$ cat config.mk
export PLATFORM = ihp-sg13g2
export DESIGN_NAME = adc_scan_sequencer
export DESIGN_NICKNAME = d
export VERILOG_FILES = /design/src/rtl/adc_scan_sequencer.sv
export SDC_FILE = /design/constraint.sdc
export NUM_CORES = 1
export LEC_CHECK = 0
export BUFFER_PORTS_ARGS = -buffer_cell sg13g2_buf_2
export CORE_AREA = 18 18 112 115
export DETAILED_ROUTE_END_ITERATION = 8
export DIE_AREA = 0 0 130 133
export HOLD_SLACK_MARGIN = 0.15
export PLACE_DENSITY = 0.54
export SETUP_SLACK_MARGIN = 0.15
export SYNTH_ARGS = -nofsm -noshare
export SYNTH_HDL_FRONTEND = slang
export SYNTH_SLANG_ARGS = --single-unit
$ cat constraint.sdc
create_clock -name clk -period 1 [get_ports clk]
set_clock_uncertainty 0.1 [all_clocks]
set_input_delay 0.1 -clock clk [delete_from_list [all_inputs] [get_ports clk]]
set_output_delay 0.1 -clock clk [all_outputs]
set_load 0.05 [all_outputs]
$ cat src/rtl/adc_scan_sequencer.sv
`default_nettype none
// ============================================================================
//  Module      : adc_scan_sequencer
//  Description : Round-robin scheduler sharing one 8-bit SAR ADC core among
//                NUM_CH requesting channels. Selects the input, pulses the
//                core start, waits a fixed conversion time, then returns the
//                captured result tagged with its channel over valid/ready.
//  Revision    : 1.0 - initial release
// ============================================================================
module adc_scan_sequencer #(
    parameter  int NUM_CH      = 4,
    parameter  int CONV_CYCLES = 10,
    localparam int CW          = $clog2(NUM_CH)
) (
    input  logic              clk,
    input  logic              rst,
    input  logic [NUM_CH-1:0] ch_req,
    output logic [NUM_CH-1:0] ch_ack,
    output logic [CW-1:0]     adc_sel,
    output logic              adc_start,
    input  logic [7:0]        adc_data,
    output logic              res_valid,
    input  logic              res_ready,
    output logic [7:0]        res_data,
    output logic [CW-1:0]     res_ch,
    output logic              busy
);

    localparam int                  c_CNT_W    = $clog2(CONV_CYCLES);
    localparam logic [c_CNT_W-1:0]  c_CNT_LOAD = c_CNT_W'(CONV_CYCLES - 1);
    localparam logic [c_CNT_W-1:0]  c_CNT_ONE  = c_CNT_W'(1);
    localparam logic [NUM_CH-1:0]   c_ACK_ONE  = NUM_CH'(1);

    typedef enum logic [1:0] {
        S_IDLE    = 2'd0,
        S_START   = 2'd1,
        S_CONVERT = 2'd2,
        S_DELIVER = 2'd3
    } state_t;

    state_t              r_state;
    state_t              w_state_nxt;
    logic [CW-1:0]       r_last_ch;
    logic [CW-1:0]       w_last_ch_nxt;
    logic [c_CNT_W-1:0]  r_cnt;
    logic [c_CNT_W-1:0]  w_cnt_nxt;
    logic [NUM_CH-1:0]   r_ch_ack;
    logic [NUM_CH-1:0]   w_ch_ack_nxt;
    logic [CW-1:0]       r_adc_sel;
    logic [CW-1:0]       w_adc_sel_nxt;
    logic                r_adc_start;
    logic                w_adc_start_nxt;
    logic                r_res_valid;
    logic                w_res_valid_nxt;
    logic [7:0]          r_res_data;
    logic [7:0]          w_res_data_nxt;
    logic [CW-1:0]       r_res_ch;
    logic [CW-1:0]       w_res_ch_nxt;
    logic                r_busy;
    logic                w_busy_nxt;

    logic                w_any_req;
    logic [CW-1:0]       w_grant;
    logic [CW-1:0]       w_scan_idx;

    // Round-robin search: first requester after the last served channel, wrapping.
    always_comb begin
        w_any_req  = 1'b0;
        w_grant    = '0;
        w_scan_idx = '0;
        for (int i = 1; i <= NUM_CH; i++) begin
            w_scan_idx = CW'((32'(r_last_ch) + 32'(i)) % NUM_CH);
            if (!w_any_req && ch_req[w_scan_idx]) begin
                w_any_req = 1'b1;
                w_grant   = w_scan_idx;
            end
        end
    end

    // Next-state and next-output logic; every output is registered below.
    always_comb begin
        w_state_nxt     = r_state;
        w_last_ch_nxt   = r_last_ch;
        w_cnt_nxt       = r_cnt;
        w_ch_ack_nxt    = '0;
        w_adc_sel_nxt   = r_adc_sel;
        w_adc_start_nxt = 1'b0;
        w_res_valid_nxt = r_res_valid;
        w_res_data_nxt  = r_res_data;
        w_res_ch_nxt    = r_res_ch;
        case (r_state)
            S_IDLE: begin
                if (w_any_req) begin
                    // START outputs are registered, so raise them on entry.
                    w_state_nxt     = S_START;
                    w_adc_sel_nxt   = w_grant;
                    w_adc_start_nxt = 1'b1;
                    w_ch_ack_nxt    = c_ACK_ONE << w_grant;
                end
            end
            S_START: begin
                // adc_sel still holds the granted channel here.
                w_last_ch_nxt = r_adc_sel;
                w_cnt_nxt     = c_CNT_LOAD;
                w_state_nxt   = S_CONVERT;
            end
            S_CONVERT: begin
                if (r_cnt == '0) begin
                    w_res_data_nxt  = adc_data;
                    w_res_ch_nxt    = r_adc_sel;
                    w_res_valid_nxt = 1'b1;
                    w_state_nxt     = S_DELIVER;
                end else begin
                    w_cnt_nxt = r_cnt - c_CNT_ONE;
                end
            end
            S_DELIVER: begin
                if (r_res_valid && res_ready) begin
                    w_res_valid_nxt = 1'b0;
                    w_state_nxt     = S_IDLE;
                end
            end
            default: begin
                w_state_nxt = S_IDLE;
            end
        endcase
        w_busy_nxt = (w_state_nxt != S_IDLE);
    end

    // State and output registers; reset discards any in-flight conversion.
    always_ff @(posedge clk or posedge rst) begin
        if (rst) begin
            r_state     <= S_IDLE;
            r_last_ch   <= CW'(NUM_CH - 1);
            r_cnt       <= '0;
            r_ch_ack    <= '0;
            r_adc_sel   <= '0;
            r_adc_start <= 1'b0;
            r_res_valid <= 1'b0;
            r_res_data  <= '0;
            r_res_ch    <= '0;
            r_busy      <= 1'b0;
        end else begin
            r_state     <= w_state_nxt;
            r_last_ch   <= w_last_ch_nxt;
            r_cnt       <= w_cnt_nxt;
            r_ch_ack    <= w_ch_ack_nxt;
            r_adc_sel   <= w_adc_sel_nxt;
            r_adc_start <= w_adc_start_nxt;
            r_res_valid <= w_res_valid_nxt;
            r_res_data  <= w_res_data_nxt;
            r_res_ch    <= w_res_ch_nxt;
            r_busy      <= w_busy_nxt;
        end
    end

    assign ch_ack    = r_ch_ack;
    assign adc_sel   = r_adc_sel;
    assign adc_start = r_adc_start;
    assign res_valid = r_res_valid;
    assign res_data  = r_res_data;
    assign res_ch    = r_res_ch;
    assign busy      = r_busy;

endmodule
`default_nettype wire

==> results_dict.tcl <==
set metrics [dict create \
    syn_to_final_growth_pct 48.72 \
    cp.arrival_ps 950 \
    drv_fanout 0 \
    critPathRequiredTime_ps 970 \
    swShare 0.3224 \
    path_max_fanout 6 \
    ir_drop_mv 15.55 \
    hold_viol_final 0 \
    track_usage 0.03513 \
    tightest_slew_ps 200.6 \
    fmax_mhz 1021 \
    fin_crit_ps 979.5 \
    fin_util 0.3563 \
    gp_congestion 0.4951 \
    final_cell_mix "buf_2 (39), dfrbpq_1 (21), buf_1 (21)" \
    drv_cap 0 \
    syn_area_mm2 0.002119 \
    rsz0062_at_grt "yes" \
    synth-seq-area-share 0.6242 \
    intPower_w 0.003254 \
    ys_ff_latch 27 \
    io_buffers 33 \
    cts.sinks 27 \
    hold_buffers 11 \
    worstSetupPathType "reg -> reg" \
    syn_inst 108 \
    clk_latency_ps 190 \
    powerDensity_mw_per_mm2 1524 \
    period_share 0.9795 \
    synth_comb_area_leader "simple AND/OR/NAND/NOR gates" \
    grt_pass1_wl_mm 6.544 \
    synth_warnings 1 \
    synth_simple_gate_area_share 0.1867 \
    grt-ovfl-total 0 \
    p_sw_w 0.001549 \
    hold_path.class "in -> reg" \
    num_antenna_cells 0 \
    slew_headroom 0.9200 \
    comb_power_share 0.436 \
    vias_per_cell 5.216 \
    seq_power_share 0.476 \
    layout-drive-gt1-share 0.4211 \
    synth-xor-area-share 0 \
    tapCellCount 0 \
    hpwl_mm 3.140 \
    antenna_found_initial 0 \
    cellLeakagePower_nw 377.6 \
    synth-compound-area-share 0.07531 \
    synth.avg_cell_area_um2 19.62 \
    yosysTopAreaCell "dfrbpq_1" \
    drtIter0Drc 44 \
    synth_area_leaders "dfrbpq_1 (62%), mux2_1 (7.7%), nand2_1 (4.1%)" \
    num_io_pins 34 \
    status "complete, no violations" \
    grt_max_degree 9 \
    die_h_um 133 \
    synth_cell_types 22 \
    first_pass_iters 6 \
    grt_pass1_vias 1043 \
    final_nets 205 \
    routedWlPerCell_um 23.63 \
    cts_made_buffers 5 \
    final_common_cell "buf_2" \
    endpoint_kind "flop" \
    cts_tree "done" \
    finalSetupViolCount 0 \
    cpMaxStageDelayCell "dfrbpq_2" \
    route.detailed.drc 0 \
    yosys-mux-area-fraction 0.07706 \
    crit_chain "nor2b_2 > nand3_1 > buf_4 > mux2_1" \
    synth_fp_nets 123 \
    finalSetupTns_ps 0 \
    rows 25 \
    start_kind "flop" \
    path_clk_slew_ps 50 \
    wl_mm 4.489 \
    core_mm2 0.008845 \
    die_area_mm2 0.01729 \
    initial_core_util 0.2396 \
    max_stage_delay_ps 200 \
    clkPwrFrac 0.088 \
    num_vias 991 \
    drtAntennaViolNets 0 \
    synth_top_area_frac 0.6242 \
    dieWidth_um 130 \
    slew_violations 0 \
    cts-root-buf "buf_4" \
    cts_buffer_depth 2 \
    cts-htree-levels 2 \
]
[routing by layer]
| layer | wire, um | part of all wire | vias up | GRT usage |
|---|---|---|---|---|
| Metal1 | - | - | 553 | - |
| Metal2 | 2691 | 0.60 | 432 | 0.09152 |
| Metal3 | 1766 | 0.39 | 6 | 0.05432 |
| Metal4 | 31 | 0.0069 | 0 | 0 |
| Metal5 | 0 | 0 | - | 0 |
[sequential cells by signal, summed over array words and instances, names as in the netlist, 2 cells and up]
name,cells
r_state,2
res_data,8
r_cnt,4
adc_sel,2
ch_ack,4
res_ch,2
r_last_ch,2
[final cells by class]
cell class	count	area, um2
Inverter	6	48.99
Clock inverter	1	5.443
Clock buffer	6	79.83
Timing Repair Buffer	79	876.4
Sequential cell	27	1334
Multi-Input combinational cell	71	807.4
Fill cell	572	5694
[cells in the mapped netlist]
master and instances:
a21oi_1 4, a221oi_1 2, a22oi_1 2, and2_1 2, buf_1 1, buf_2 1
buf_4 2, dfrbpq_1 27, inv_1 6, mux2_1 9, nand2_1 12, nand2b_1 5
nand3_1 5, nand3b_1 1, nand4_1 1, nor2_1 7, nor2b_1 2, nor2b_2 1
nor3_1 4, nor4_1 2, o21ai_1 8, or2_1 4
[power groups by stage]
stage	Combinational [W]	Clock, W	Sequential [W]
3_3_place_gp	0.00163	0	0.00229
6_report	0.00209	0.000424	0.00229
5_1_grt	0.00224	0.000475	0.00233
2_1_floorplan	0.000691	0	0.00275
4_1_cts	0.00177	0.000439	0.00226
3_5_place_dp	0.00163	0	0.00228
[stage by stage]
step | worst slack [ps] | total power [W] | cell area (um2) | hold WS [ps] | instances
floorplan | 88.63 | 0.003439 | 2137 | 131.2 | 108
global placement | 32.37 | 0.003915 | 2544 | 182.7 | 158
detailed placement | 10.94 | 0.003912 | 2544 | 193.1 | 158
CTS | 37.73 | 0.004470 | 2905 | 128.2 | 184
global route | -35.17 | 0.005040 | 3152 | 140.6 | 190
finish | 20.54 | 0.004803 | 3152 | 108.4 | 190
[final timing paths]
path                             from           to  slack (ps)  cells after the start
max reg2reg                r_state[1]  res_data[1]          20                      4
max in group asynchronous         rst    ch_ack[3]         270                      4
min                         ch_req[2]    ch_ack[2]         110                      5
max                        r_state[1]  res_data[1]          20                      4
min in group asynchronous         rst  res_data[2]         160                      3
min reg2reg                 res_ch[1]    res_ch[1]         210                      2
[cell families (layout without fill, tap and decap cells)]
family,Yosys count,after routing
multiplexers,9,9
AND/OR/NAND/NOR,46,46
AO/OA/AOI/OAI,16,16
flip-flops,27,27
buffers and inverters,10,92
[worst max-delay path, delay by kind of cell (launching register included)]
kind	cells	cell delay (ps)
DFF	1	200
buffers and inverters	1	150
muxes	1	140
and+or+nand+nor	2	250
[timing repair]
| action | CTS | global route |
|---|---|---|
| setup buffers | 8 | 6 |
| hold endpoints to repair | 17 | 2 |
| pin swaps | 9 | 11 |
| endpoints found under the setup margin | 25 | 28 |
| resized for setup | 11 | 36 |
Power figures use the tool's default switching activity.
